**src/rtl/cpu_step_controller.sv**
```systemverilog
`default_nettype none
// +-----------------------------------------------------------------------------+
// | cpu_step_controller: run/halt/single-step clock-enable sequencer for the    |
// | SAP core, optional step auto-repeat via STEP_AUTOREPEAT_EN. Rev 1.0         |
// +-----------------------------------------------------------------------------+
module cpu_step_controller #(
   parameter int DEBOUNCE_CYCLES = 200_000,
   parameter int RUN_DIV         = 1_000_000
`ifdef STEP_AUTOREPEAT_EN
   ,
   parameter int REPEAT_DELAY    = 10_000_000
`endif
) (
   input  logic       clk,
   input  logic       rst_n,
   input  logic       btn_run_stop,
   input  logic       btn_step,
   input  logic       cpu_halt,
   output logic       cpu_en,
   output logic       run_active,
   output logic       cpu_halted,
   output logic [7:0] step_count
);

   localparam int c_btn_run  = 0;
   localparam int c_btn_step = 1;

   localparam int                  c_db_w    = $clog2(DEBOUNCE_CYCLES + 1);
   localparam logic [c_db_w-1:0]   c_db_last = c_db_w'(DEBOUNCE_CYCLES - 1);
   localparam logic [c_db_w-1:0]   c_db_one  = c_db_w'(1);

   localparam int                  c_rate_w    = $clog2(RUN_DIV + 1);
   localparam logic [c_rate_w-1:0] c_rate_last = c_rate_w'(RUN_DIV - 1);
   localparam logic [c_rate_w-1:0] c_rate_one  = c_rate_w'(1);

   typedef enum logic [1:0] {
      S_IDLE   = 2'd0,
      S_STEP   = 2'd1,
      S_RUN    = 2'd2,
      S_HALTED = 2'd3
   } state_t;

   logic [1:0] btn_raw;
   logic [1:0] sync1_q, sync1_d;
   logic [1:0] sync2_q, sync2_d;
   logic [1:0] stable_q, stable_d;
   logic [1:0] press_q, press_d;
   logic [c_db_w-1:0] db_cnt_q [2];
   logic [c_db_w-1:0] db_cnt_d [2];

   state_t              state_q, state_d;
   logic [c_rate_w-1:0] rate_q, rate_d;
   logic                cpu_en_q, cpu_en_d;
   logic [7:0]          step_count_q, step_count_d;
   logic                step_req;

   assign btn_raw = {btn_step, btn_run_stop};

   // The counter measures how long the synced level has disagreed with the
   // accepted level; reaching the limit accepts the new level.
   always_comb begin
      sync1_d  = btn_raw;
      sync2_d  = sync1_q;
      stable_d = stable_q;
      for (int i = 0; i < 2; i++) begin
         db_cnt_d[i] = '0;
         if (sync2_q[i] != stable_q[i]) begin
            if (db_cnt_q[i] == c_db_last) begin
               stable_d[i] = ~stable_q[i];
            end else begin
               db_cnt_d[i] = db_cnt_q[i] + c_db_one;
            end
         end
      end
      press_d = stable_d & ~stable_q;
   end

   always_ff @(posedge clk or negedge rst_n) begin
      if (!rst_n) begin
         sync1_q     <= '0;
         sync2_q     <= '0;
         stable_q    <= '0;
         press_q     <= '0;
         db_cnt_q[0] <= '0;
         db_cnt_q[1] <= '0;
      end else begin
         sync1_q     <= sync1_d;
         sync2_q     <= sync2_d;
         stable_q    <= stable_d;
         press_q     <= press_d;
         db_cnt_q[0] <= db_cnt_d[0];
         db_cnt_q[1] <= db_cnt_d[1];
      end
   end

`ifdef STEP_AUTOREPEAT_EN
   localparam int c_rep_max = (REPEAT_DELAY > RUN_DIV) ? REPEAT_DELAY : RUN_DIV;
   localparam int c_rep_w   = $clog2(c_rep_max + 1);

   logic [c_rep_w-1:0] rep_q, rep_d, rep_last;
   logic               rep_on_q, rep_on_d;
   logic               rep_phase_q, rep_phase_d;
   logic               rep_fire;

   // Phase 0 waits out the initial hold delay, phase 1 repeats at the run rate.
   // The press cycle itself counts as cycle 0 of the hold delay.
   always_comb begin
      rep_last    = rep_phase_q ? c_rep_w'(RUN_DIV - 1) : c_rep_w'(REPEAT_DELAY - 1);
      rep_d       = rep_q;
      rep_on_d    = rep_on_q;
      rep_phase_d = rep_phase_q;
      rep_fire    = 1'b0;
      if (press_q[c_btn_step]) begin
         rep_d       = c_rep_w'(1);
         rep_on_d    = 1'b1;
         rep_phase_d = 1'b0;
      end else if (!stable_q[c_btn_step] || state_q == S_RUN || state_q == S_HALTED) begin
         rep_d       = '0;
         rep_on_d    = 1'b0;
         rep_phase_d = 1'b0;
      end else if (rep_on_q) begin
         if (rep_q == rep_last) begin
            rep_fire    = 1'b1;
            rep_d       = '0;
            rep_phase_d = 1'b1;
         end else begin
            rep_d = rep_q + c_rep_w'(1);
         end
      end
   end

   always_ff @(posedge clk or negedge rst_n) begin
      if (!rst_n) begin
         rep_q       <= '0;
         rep_on_q    <= 1'b0;
         rep_phase_q <= 1'b0;
      end else begin
         rep_q       <= rep_d;
         rep_on_q    <= rep_on_d;
         rep_phase_q <= rep_phase_d;
      end
   end

   assign step_req = press_q[c_btn_step] | rep_fire;
`else
   assign step_req = press_q[c_btn_step];
`endif

   always_comb begin
      state_d  = state_q;
      rate_d   = rate_q;
      cpu_en_d = 1'b0;
      case (state_q)
         S_IDLE: begin
            if (cpu_halt) begin
               state_d = S_HALTED;
            end else if (press_q[c_btn_run]) begin
               state_d = S_RUN;
               rate_d  = '0;
            end else if (step_req) begin
               state_d  = S_STEP;
               cpu_en_d = 1'b1;
            end
         end
         S_STEP: begin
            state_d = S_IDLE;
         end
         S_RUN: begin
            if (cpu_halt) begin
               state_d = S_HALTED;
            end else if (press_q[c_btn_run]) begin
               state_d = S_IDLE;
               rate_d  = '0;
            end else if (rate_q == c_rate_last) begin
               cpu_en_d = 1'b1;
               rate_d   = '0;
            end else begin
               rate_d = rate_q + c_rate_one;
            end
         end
         S_HALTED: begin
            if (!cpu_halt) begin
               state_d = S_IDLE;
            end
         end
         default: begin
            state_d = S_IDLE;
         end
      endcase
      step_count_d = step_count_q + {7'd0, cpu_en_d};
   end

   always_ff @(posedge clk or negedge rst_n) begin
      if (!rst_n) begin
         state_q      <= S_IDLE;
         rate_q       <= '0;
         cpu_en_q     <= 1'b0;
         step_count_q <= '0;
      end else begin
         state_q      <= state_d;
         rate_q       <= rate_d;
         cpu_en_q     <= cpu_en_d;
         step_count_q <= step_count_d;
      end
   end

   assign cpu_en     = cpu_en_q;
   assign run_active = (state_q == S_RUN);
   assign cpu_halted = (state_q == S_HALTED);
   assign step_count = step_count_q;

endmodule
`default_nettype wire

```
**config.mk**
```make
export PLATFORM = ihp-sg13g2
export DESIGN_NAME = cpu_step_controller
export DESIGN_NICKNAME = d
export VERILOG_FILES = /design/src/rtl/cpu_step_controller.sv
export SDC_FILE = /design/constraint.sdc
export NUM_CORES = 1
export LEC_CHECK = 0
export ABC_AREA = 1
export BUFFER_PORTS_ARGS = -buffer_cell sg13g2_buf_1
export CAP_MARGIN = 25
export CELL_PAD_IN_SITES_DETAIL_PLACEMENT = 0
export CELL_PAD_IN_SITES_GLOBAL_PLACEMENT = 1
export CORE_ASPECT_RATIO = 0.6
export CORE_MARGIN = 22
export CORE_UTILIZATION = 45
export CTS_CLUSTER_DIAMETER = 40
export DETAILED_ROUTE_END_ITERATION = 6
export PLACE_DENSITY_LB_ADDON = 0.1
export RECOVER_POWER = 100
export SETUP_SLACK_MARGIN = 0.05
export SKIP_LAST_GASP = 1
export SYNTH_ARGS = -nofsm -noshare
export SYNTH_HDL_FRONTEND = slang
export SYNTH_SLANG_ARGS = --single-unit
```
**constraint.sdc**
```tcl
create_clock -name clk -period 1.6 [get_ports clk]
set_input_delay 0.24 -clock clk [delete_from_list [all_inputs] [get_ports clk]]
set_output_delay 0.24 -clock clk [all_outputs]
set_load 0.005 [all_outputs]
```
==> summary.md, run 1 <==
| Metric | Value |
|---|---|
| Most frequent CP cell | `nand3_1` |
| Hold Vio Cnt, Final | `0` |
| FILL cells | `about 750` |
| Io pins | `16` |
| Highest routed layer | `Metal4` |
| GP Congestion | `between 0.4 and 0.5` |
| Cell row count | `24` |
| N_taps | `0` |
| Synth-to-Final Area Change | `23.2%` |
| Clk slew on worst S/H paths | `0.03 ns` |
| Vias in the first global route | `roughly 2,900` |
| DRC | `0` |
| Max-slew headroom | `0.866` |
| HP Class | `in -> reg` |
| H-tree depth | `4` |
| Starting Density | `0.457` |
| Post-DP HPWL | `approximately 7.1 mm` |
| Crit path capture type | `register` |
| Distinct cells, synth | `23` |
| Worst IR drop on VDD | `7.53 mV` |
| Worst hold slack | `approximately 0.023 ns` |
| Metal3 wire length | `slightly below 5 mm` |
| Clock latency on the worst-skew pair | `about 0.30 ns` |
| CTS tree | `done` |
| Sum Neg Setup Slack | `0 ns` |
| Critical path, cell by cell | `nand2_2, nor2_2, nand3_1, nor3_2, nand3_1, nor3_2, nand3_1, nor3_2, nand3_1, nand2_2, buf_1, a21oi_1` |
| DIE AREA | `26,800 um2` |
| CP required | `1.77 ns` |
| Core ar. | `13,800 um2` |
| Gate Count Post-Synth | `~390` |
| Vias per inst | `~5.6` |
| Final setup viols | `0` |
| Max-fanout violation count | `1` |
| Synth Cell Area | `6330 um2` |
| Clock Skew | `0.00625 ns` |
| DRT iter0 DRCs | `about 140` |
| Crit Path Category | `reg -> reg` |
| Placed insts | `about 440` |
| Post-synthesis sequential area ratio | `0.581` |
| Fin cells | `around 490` |
| Die height | `~140 um` |
| Mapped Nets | `between 300 and 400` |
| First-pass GRT wire length | `about 16 mm` |
| Aggregate global routing overflow | `0` |
| Crit path max fanout | `3` |
| Gr usage total | `0.0526` |
| Post-DRT Antenna Nets | `0` |
| Critical Path AT | `1.70 ns` |
| Slowest Stage Delay on Critical Path | `roughly 0.19 ns` |
| # diodes | `0` |
| Nets | `just under 500` |
| DR WL Metal4 | `between 50 and 60 um` |
| Synth cell count leaders | `75 x dfrbpq_1, 63 x nor2_1, 58 x inv_1, 44 x nor3_1, 36 x nand2_1` |
| Pre-CTS setup slack | `-0.0457 ns` |
| CTS Root Cell | `buf_8` |
| Failing checks | `fanout limit` |
| DRT Metal2 WL | `4.95 mm` |
| Ys Warns | `1` |
| Post-Syn Area per Cell | `16.3 um2` |
| Max Slew Vio Count | `0` |
| Routed wire length | `about 10 mm` |
| PortBufs | `15` |
| Synth top area cells | `dfrbpq_1 58%, nor2_1 7.2%, nor3_1 6.3%, inv_1 5.0%, nand2_1 4.1%` |
| RSZ-0062 raised after global routing | `yes` |
| Critical Path Start Type | `register` |
| FF+latch area | `~3700 um2` |
| Layout cell share with drive strength beyond 1 | `0.176` |
| Worst-Margin Slew | `between 0.3 and 0.4 ns` |
| Max Root-Sink Buffers | `2` |
| Crit path max-delay cell type | `dfrbpq_2` |
| Pre-antenna DRT Iters | `4` |
| Status | `complete, but fails checks` |
| Area of the multi-input gates | `2340 um2` |
| Minimum clock period | `around 1.5 ns` |
| Worst setup slack after layout | `around 0.067 ns` |
| Final period utilization | `0.958` |
| Max Fclk | `652 MHz` |
| Post-synth top area share | `0.581` |
| Count leader, synth | `dfrbpq_1` |
| Lkg Pwr | `424 nW` |
| Total power draw | `about 5.4 mW` |
| Routed WL per cell | `roughly 20 um` |
| MaxCap Viol Count | `0` |
| Post-synth top area cell | `dfrbpq_1` |
| Largest net degree at the start of global routing | `17` |
| Ys flop type | `dfrbpq_1` |
| Routed via count | `between 2,000 and 3,000` |
| Post-synthesis register bit count | `75` |
| Pwr Density | `between 600 and 700 nW/um2` |
| CTS buffer count | `17` |
| Clock sinks | `75` |
| Initial antenna violation count | `0` |
| Die Span X | `197 um` |
==> final timing paths <==
check	startpoint	slack, ns	cells after the start	to
min in group asynchronous	rst_n	0.24	1	step_count[5]
worst max-delay path	rate_q[0]	0.07	12	rate_q[18]
worst max register to register	rate_q[0]	0.07	12	rate_q[18]
worst min-delay path	btn_step	0.02	1	sync1_q[1]
max in group asynchronous	rst_n	0.81	3	rate_q[14]
worst min register to register	sync1_q[1]	0.19	0	sync2_q[1]
==> worst max-delay path, delay by kind of cell (launching register included) <==
| kind | cells | cell delay (ns) |
|---|---|---|
| AND/OR/NAND/NOR | 10 | 1.11 |
| AO/OA/AOI/OAI | 1 | 0.05 |
| flip-flops | 1 | 0.19 |
| buffers and inverters | 1 | 0.07 |
==> power by group <==
group / switching [mW] / internal, mW
Sequential: 0.0669 / 2.78
Combinational: 0.276 / 0.155
Clock: 0.614 / 1.50
Total: 0.956 / 4.44
==> placed cells by master, fill, tap and decap left out, drive strengths merged <==
master / synthesis / final
a21oi: 5 / 5
nor2: 69 / 69
and2: 2 / 2
nand4: 8 / 8
xnor2: 6 / 6
o21ai: 19 / 19
nor3: 49 / 49
buf: 3 / 104
dfrbpq: 75 / 75
xor2: 4 / 4
nand3: 15 / 15
nand3b: 2 / 2
nand2: 52 / 52
nor2b: 15 / 15
inv: 61 / 66
nor4: 3 / 3
==> stage by stage <==
step / utilization / area [um2]
3_5_place_dp: 0.483 / 6690
5_1_grt: 0.563 / 7790
3_3_place_gp: 0.483 / 6690
2_1_floorplan: - / 6330
6_report: 0.563 / 7790
4_1_cts: 0.547 / 7570
==> layout make-up <==
type,instances,share of cell area
clock buffer,17,0.0961
multi-input combinational,249,0.301
clock inverter,5,0.00349
timing repair buffer,87,0.0810
sequential,75,0.474
inverter,61,0.0445
==> state kept, by name, summed over array words and instances (netlist names) <==
| register | cells |
|---|---|
| sync2_q | 2 |
| cpu_en | 1 |
| step_count | 8 |
| state_q | 2 |
| sync1_q | 2 |
| db_cnt_q | 36 |
| stable_q | 2 |
| press_q | 2 |
| rate_q | 20 |
==> cell families after synthesis <==
kind of cell    count (synthesis)  share of synthesized area
compound gates                 24                     0.0344
simple gates                  215                      0.304
xor+xnor                       10                     0.0229
flops                          75                      0.581
buf+inv                        64                     0.0579
==> routing by layer <==
| layer | vias to the layer above | track usage |
|---|---|---|
| Metal4 | 0 | 0 |
| Metal5 | - | 0 |
| Metal2 | 1239 | 0.118 |
| Metal1 | 1509 | - |
| Metal3 | 20 | 0.0953 |
==> repair_timing <==
item                       in CTS  in global routing
hold buffers                    0                  0
gates resized for setup         7                 25
pin swaps                      10                 14
setup endpoints to repair       6                 14
setup buffers                  12                 26
Note: power is estimated with default switching activity, not from simulation.
==> run 2, diff against run 1 <==
--- a/config.mk
+++ b/config.mk
@@ -5,7 +5,6 @@
 export SDC_FILE = /design/constraint.sdc
 export NUM_CORES = 1
 export LEC_CHECK = 0
-export ABC_AREA = 1
 export BUFFER_PORTS_ARGS = -buffer_cell sg13g2_buf_1
 export CAP_MARGIN = 25
 export CELL_PAD_IN_SITES_DETAIL_PLACEMENT = 0
==> summary.md, run 2 <==
| Metric | Value |
|---|---|
| Hold Vio Cnt, Final | `0` |
| Max Fclk | `a little over 700 MHz` |
| Nets | `between 400 and 500` |
| DRT Metal2 WL | `between 4 and 5 mm` |
| Crit path capture type | `register` |
| DRT iter0 DRCs | `138` |
| Critical Path AT | `1.56 ns` |
| Core ar. | `14,200 um2` |
| HP Class | `in -> reg` |
| Psw | `approximately 830 uW` |
| Metal3 wire length | `slightly below 6 mm` |
| Most frequent cells in the layout | `75 x dfrbpq_1, 58 x nor2_1, 48 x buf_1, 35 x nand2_1, 30 x xor2_1` |
| CTS Root Cell | `buf_8` |
| Post-synth top area cell | `dfrbpq_1` |
| Aggregate global routing overflow | `0` |
| Starting Density | `0.468` |
| # diodes | `0` |
| Final setup viols | `0` |
| FF+latch area | `about 3700 um2` |
| Post-synthesis sequential area ratio | `0.551` |
| Failing checks | `fanout limit` |
| Initial antenna violation count | `0` |
| Crit Path Category | `reg -> reg` |
| Worst-Margin Slew | `about 0.40 ns` |
| Largest net degree at the start of global routing | `17` |
| Largest Register | `db_cnt_q` |
| Vias per inst | `approximately 6.2` |
| Post-synthesis register bit count | `75` |
| Count leader, synth | `dfrbpq_1` |
| Pre-antenna DRT Iters | `4` |
| Minimum clock period | `1.40 ns` |
| Gate Count Post-Synth | `around 390` |
| Vias in the first global route | `slightly above 3,000` |
| Lkg Pwr | `448 nW` |
| Clock sinks | `75` |
| Post-DP HPWL | `7.96 mm` |
| Cell row count | `24` |
| Ys Warns | `1` |
| Register share of total power | `0.543` |
| CP required | `1.76 ns` |
| Comb pwr share | `0.043` |
| PortBufs | `15` |
| Max Slew Vio Count | `0` |
| Die Span X | `slightly above 200 um` |
| Routed wire length | `roughly 10 mm` |
| MaxCap Viol Count | `0` |
| Synth top area cells | `dfrbpq_1 55%, xor2_1 6.5%, nor2_1 6.3%, nand4_1 3.9%, xnor2_1 3.9%` |
| Clock power share | `0.414` |
| DR WL Metal4 | `approximately 47 um` |
| Critical Path Start Type | `register` |
| R2R cell count | `7` |
| Post-layout util | `0.542` |
| Pwr Density | `662 nW/um2` |
| Area of the multi-input gates | `roughly 2800 um2` |
| Distinct cells, synth | `26` |
| Worst Hold Endpoint | `sync1_q[1]` |
| # resized after CTS | `0` |
| Post-synth top area share | `0.551` |
| Highest routed layer | `Metal4` |
| Synth-to-Final Area Change | `15.8%` |
| Mapped Nets | `between 300 and 400` |
| Post-DRT Antenna Nets | `0` |
| Worst R2R End | `rate_q[17]` |
| Max-fanout violation count | `1` |
| Clock latency on the worst-skew pair | `approximately 0.3 ns` |
| Critical R2R Launch | `rate_q[0]` |
| Clk slew on worst S/H paths | `around 0.030 ns` |
| DRC | `0` |
| Internal Power | `approximately 4.3 mW` |
| Status | `complete, but fails checks` |
| Synth cell count leaders | `75 x dfrbpq_1, 58 x nor2_1, 35 x nand2_1, 30 x xor2_1, 26 x nand3_1` |
| Ys flop type | `dfrbpq_1` |
| Die height | `138 um` |
| Gr usage total | `0.0545` |
| Worst IR drop on VDD | `~9.6 mV` |
| CTS buffer count | `17` |
| Post-Syn Area per Cell | `between 15 and 20 um2` |
| Layout cell share with drive strength beyond 1 | `0.0448` |
| Worst R2R Setup Slack | `about 0.20 ns` |
| Routed via count | `about 2,800` |
| Crit path max fanout | `6` |
| Synth Cell Area | `about 6700 um2` |
| FILL cells | `781` |
| Switch share | `0.163` |
| N_taps | `0` |
| Io pins | `16` |
| RSZ-0062 raised after global routing | `no` |
| First-pass GRT wire length | `roughly 17 mm` |
| Clock Skew | `0.00861 ns` |
| CTS tree | `done` |
| Routed WL per cell | `about 23 um` |
| Max Root-Sink Buffers | `2` |
| GP Congestion | `roughly 0.50` |
| Number of stages on the worst hold path | `1` |
| Worst hold path startpoint | `btn_step` |
| Most common cell after layout, fill and taps aside | `dfrbpq_1` |
| Max-slew headroom | `0.841` |
| H-tree depth | `4` |
| DIE AREA | `between 20,000 and 30,000 um2` |
| Largest register FFs | `36` |
| Sum Neg Setup Slack | `0 ns` |
| Final period utilization | `0.873` |
[run 2: timing repair]
action / CTS / global route
hold buffers: 0 / 0
endpoints found under the setup margin: 0 / 2
setup buffers: 0 / 1
[run 2: cells by family after synthesis]
| group | after synthesis | synth area share |
|---|---|---|
| compound gates | 35 | 0.0506 |
| xor+xnor | 48 | 0.105 |
| buf+inv | 23 | 0.0212 |
| flops | 75 | 0.551 |
| simple gates | 204 | 0.272 |
[run 2: worst max path at each step]
stage / start / end / slack, ns
2_1_floorplan: rate_q[0] / step_count[4] / 0.36
3_3_place_gp: cpu_halt / step_count[4] / 0.20
3_5_place_dp: cpu_halt / step_count[3] / 0.17
4_1_cts: rate_q[0] / step_count[4] / 0.20
5_1_grt: rate_q[17] / step_count[5] / 0.09
6_report: rate_q[0] / rate_q[17] / 0.20
[run 2: metal layers]
layer / GRT usage / vias up
Metal3: 0.111 / 14
Metal5: 0 / -
Metal4: 0 / 0
Metal2: 0.105 / 1269
Metal1: - / 1500
[run 2: worst max-delay path, cell delays in order (launching register included)]
cell,delay (ns)
dfrbpq_1,0.23
nand4_1,0.12
buf_1,0.15
nor4_2,0.33
buf_1,0.17
nand3_1,0.11
nand4_1,0.07
nand3_1,0.08
[run 2: metrics by stage]
stage	area, um2	total power, mW	hold slack [ns]	worst slack, ns	instances
2_1_floorplan	6670	2.92	0.184	0.357	385
3_3_place_gp	6950	3.02	0.187	0.203	423
3_5_place_dp	6950	3.02	0.186	0.171	423
4_1_cts	7720	5.16	0.0174	0.196	445
5_1_grt	7720	5.27	0.00177	0.0918	446
6_report	7720	5.11	0.0248	0.203	446
[run 2: power groups by stage]
stage	logic (mW)	clock network, mW	registers, mW
floorplan	0.147	0	2.78
global placement	0.220	0	2.80
detailed placement	0.225	0	2.80
CTS	0.224	2.15	2.78
global route	0.250	2.23	2.79
finish	0.220	2.12	2.78
[run 2: layout make-up]
type	count	area share
sequential	75	0.476
multi-input combinational	287	0.369
clock buffer	17	0.0971
timing repair buffer	48	0.0451
inverter	14	0.00987
clock inverter	5	0.00353
==> run 3, diff against run 2 <==
--- a/config.mk
+++ b/config.mk
@@ -11,13 +11,14 @@
 export CELL_PAD_IN_SITES_GLOBAL_PLACEMENT = 1
 export CORE_ASPECT_RATIO = 0.6
 export CORE_MARGIN = 22
-export CORE_UTILIZATION = 45
+export CORE_UTILIZATION = 49
 export CTS_CLUSTER_DIAMETER = 40
 export DETAILED_ROUTE_END_ITERATION = 6
 export PLACE_DENSITY_LB_ADDON = 0.1
 export RECOVER_POWER = 100
 export SETUP_SLACK_MARGIN = 0.05
 export SKIP_LAST_GASP = 1
+export SLEW_MARGIN = 20
 export SYNTH_ARGS = -nofsm -noshare
 export SYNTH_HDL_FRONTEND = slang
 export SYNTH_SLANG_ARGS = --single-unit
==> summary.md, run 3 (same netlist as run 2, synthesis figures left out) <==
| Metric | Value |
|---|---|
| Crit Path Category | `reg -> reg` |
| Critical path, cell by cell | `nand2b_1, nor4_1, nand4_1, a21oi_1, xor2_1` |
| # diodes | `0` |
| First-pass GRT wire length | `17.3 mm` |
| Lkg Pwr | `380 nW` |
| Worst hold path startpoint | `btn_step` |
| Gr usage total | `0.0588` |
| Final Cell Area | `7680 um2` |
| Post-layout util | `0.588` |
| GP Congestion | `about 0.50` |
| Largest Register | `db_cnt_q` |
| Routed WL per cell | `23.8 um` |
| Aggregate global routing overflow | `0` |
| Worst hold slack | `0.0279 ns` |
| Die Span X | `around 200 um` |
| Worst setup slack after layout | `0.178 ns` |
| Failing checks | `fanout limit` |
| Worst Path Buf+Inv | `0` |
| DIE AREA | `~26,000 um2` |
| Metal3 wire length | `5.74 mm` |
| Minimum clock period | `roughly 1.4 ns` |
| # resized after CTS | `0` |
| Delay-heaviest family, CP | `simple AND/OR/NAND/NOR gates` |
| HP Class | `in -> reg` |
| Crit path capture type | `register` |
| CP required | `between 1.5 and 2 ns` |
| Postcts setup bufs | `0` |
| Max Root-Sink Buffers | `2` |
| MaxCap Viol Count | `0` |
| Most frequent cells in the layout | `75 x dfrbpq_1, 58 x nor2_1, 44 x buf_1, 35 x nand2_1, 30 x xor2_1` |
| DR WL Metal4 | `about 57 um` |
| Clock sinks | `75` |
| Largest net degree at the start of global routing | `17` |
| Final setup viols | `0` |
| Status | `complete, but fails checks` |
| Starting Density | `0.510` |
| Nets | `around 440` |
| Largest register FFs | `36` |
| Post-DRT Antenna Nets | `0` |
| DRT iter0 DRCs | `103` |
| Initial antenna violation count | `0` |
| Clock Skew | `between 0.005 and 0.006 ns` |
| Clk slew on worst S/H paths | `approximately 0.030 ns` |
| Slowest Stage Delay on Critical Path | `0.29 ns` |
| Pre-antenna DRT Iters | `4` |
| Synth-to-Final Area Change | `15.2%` |
| Hold Vio Cnt, Final | `0` |
| Die height | `134 um` |
| DRC | `0` |
| Worst Setup SP | `state_q[0]` |
| Routed via count | `2,717` |
| Vias in the first global route | `2,905` |
| Max Fclk | `~700 MHz` |
| Clock latency on the worst-skew pair | `~0.3 ns` |
| Layout cell share with drive strength beyond 1 | `0.0430` |
| H-tree depth | `4` |
| Crit path max fanout | `6` |
| Max-fanout violation count | `1` |
| Cell row count | `23` |
| CTS tree | `done` |
| Pre-CTS setup slack | `around 0.15 ns` |
| Max-slew headroom | `0.835` |
| Worst IR drop on VDD | `~9.1 mV` |
| FF+latch area | `between 3000 and 4000 um2` |
| Critical Path Start Type | `register` |
| Placed cell areas | `6920 um2` |
| Core ar. | `between 10,000 and 15,000 um2` |
| Vias per inst | `~6.1` |
| Final period utilization | `0.889` |
| Max Slew Vio Count | `0` |
| Crit path max-delay cell type | `nand4_1` |
| CTS Hold Bufs | `0` |
| Post-DP HPWL | `7.82 mm` |
| Worst-Margin Slew | `0.413 ns` |
| Most common cell after layout, fill and taps aside | `dfrbpq_1` |
| CTS Root Cell | `buf_8` |
| Area of the multi-input gates | `2830 um2` |
| Critical Path AT | `~1.6 ns` |
| FILL cells | `672` |
| RSZ-0062 raised after global routing | `no` |
| Sum Neg Setup Slack | `0 ns` |
| Critical R2R Launch | `state_q[0]` |
| Pwr Density | `667 nW/um2` |
| DRT Metal2 WL | `4.73 mm` |
| Io pins | `16` |
| Highest routed layer | `Metal4` |
| N_taps | `0` |
| PortBufs | `15` |
| Routed wire length | `approximately 11 mm` |
| CTS buffer count | `17` |
==> run 3: worst paths after layout <==
check | cells after the start | endpoint | slack [ns]
worst min register to register | 0 | sync2_q[0] | 0.20
max in group asynchronous | 3 | db_cnt_q[14] | 0.78
worst max register to register | 5 | step_count[3] | 0.18
worst min-delay path | 1 | sync1_q[1] | 0.03
worst max-delay path | 5 | step_count[3] | 0.18
min in group asynchronous | 1 | rate_q[3] | 0.27
==> run 3: power by group <==
part	internal (mW)	switching (mW)
sequential	2.69	0.0870
combinational	0.0830	0.142
clock	1.50	0.618
==> run 3: metrics by stage <==
stage / power (mW) / cells
2_1_floorplan: 2.92 / 385
3_3_place_gp: 3.02 / 420
3_5_place_dp: 3.03 / 420
4_1_cts: 5.17 / 442
5_1_grt: 5.28 / 442
6_report: 5.13 / 442
==> run 3: layer usage <==
| metal | up-vias | GRT usage |
|---|---|---|
| Metal5 | - | 0 |
| Metal2 | 1209 | 0.125 |
| Metal4 | 0 | 0 |
| Metal1 | 1493 | - |
| Metal3 | 15 | 0.112 |
==> run 3: layout make-up <==
cell class	instances	area share
Multi-Input combinational cell	287	0.369
Timing Repair Buffer	44	0.0416
Inverter	14	0.00992
Clock inverter	5	0.00354
Sequential cell	75	0.478
Clock buffer	17	0.0976
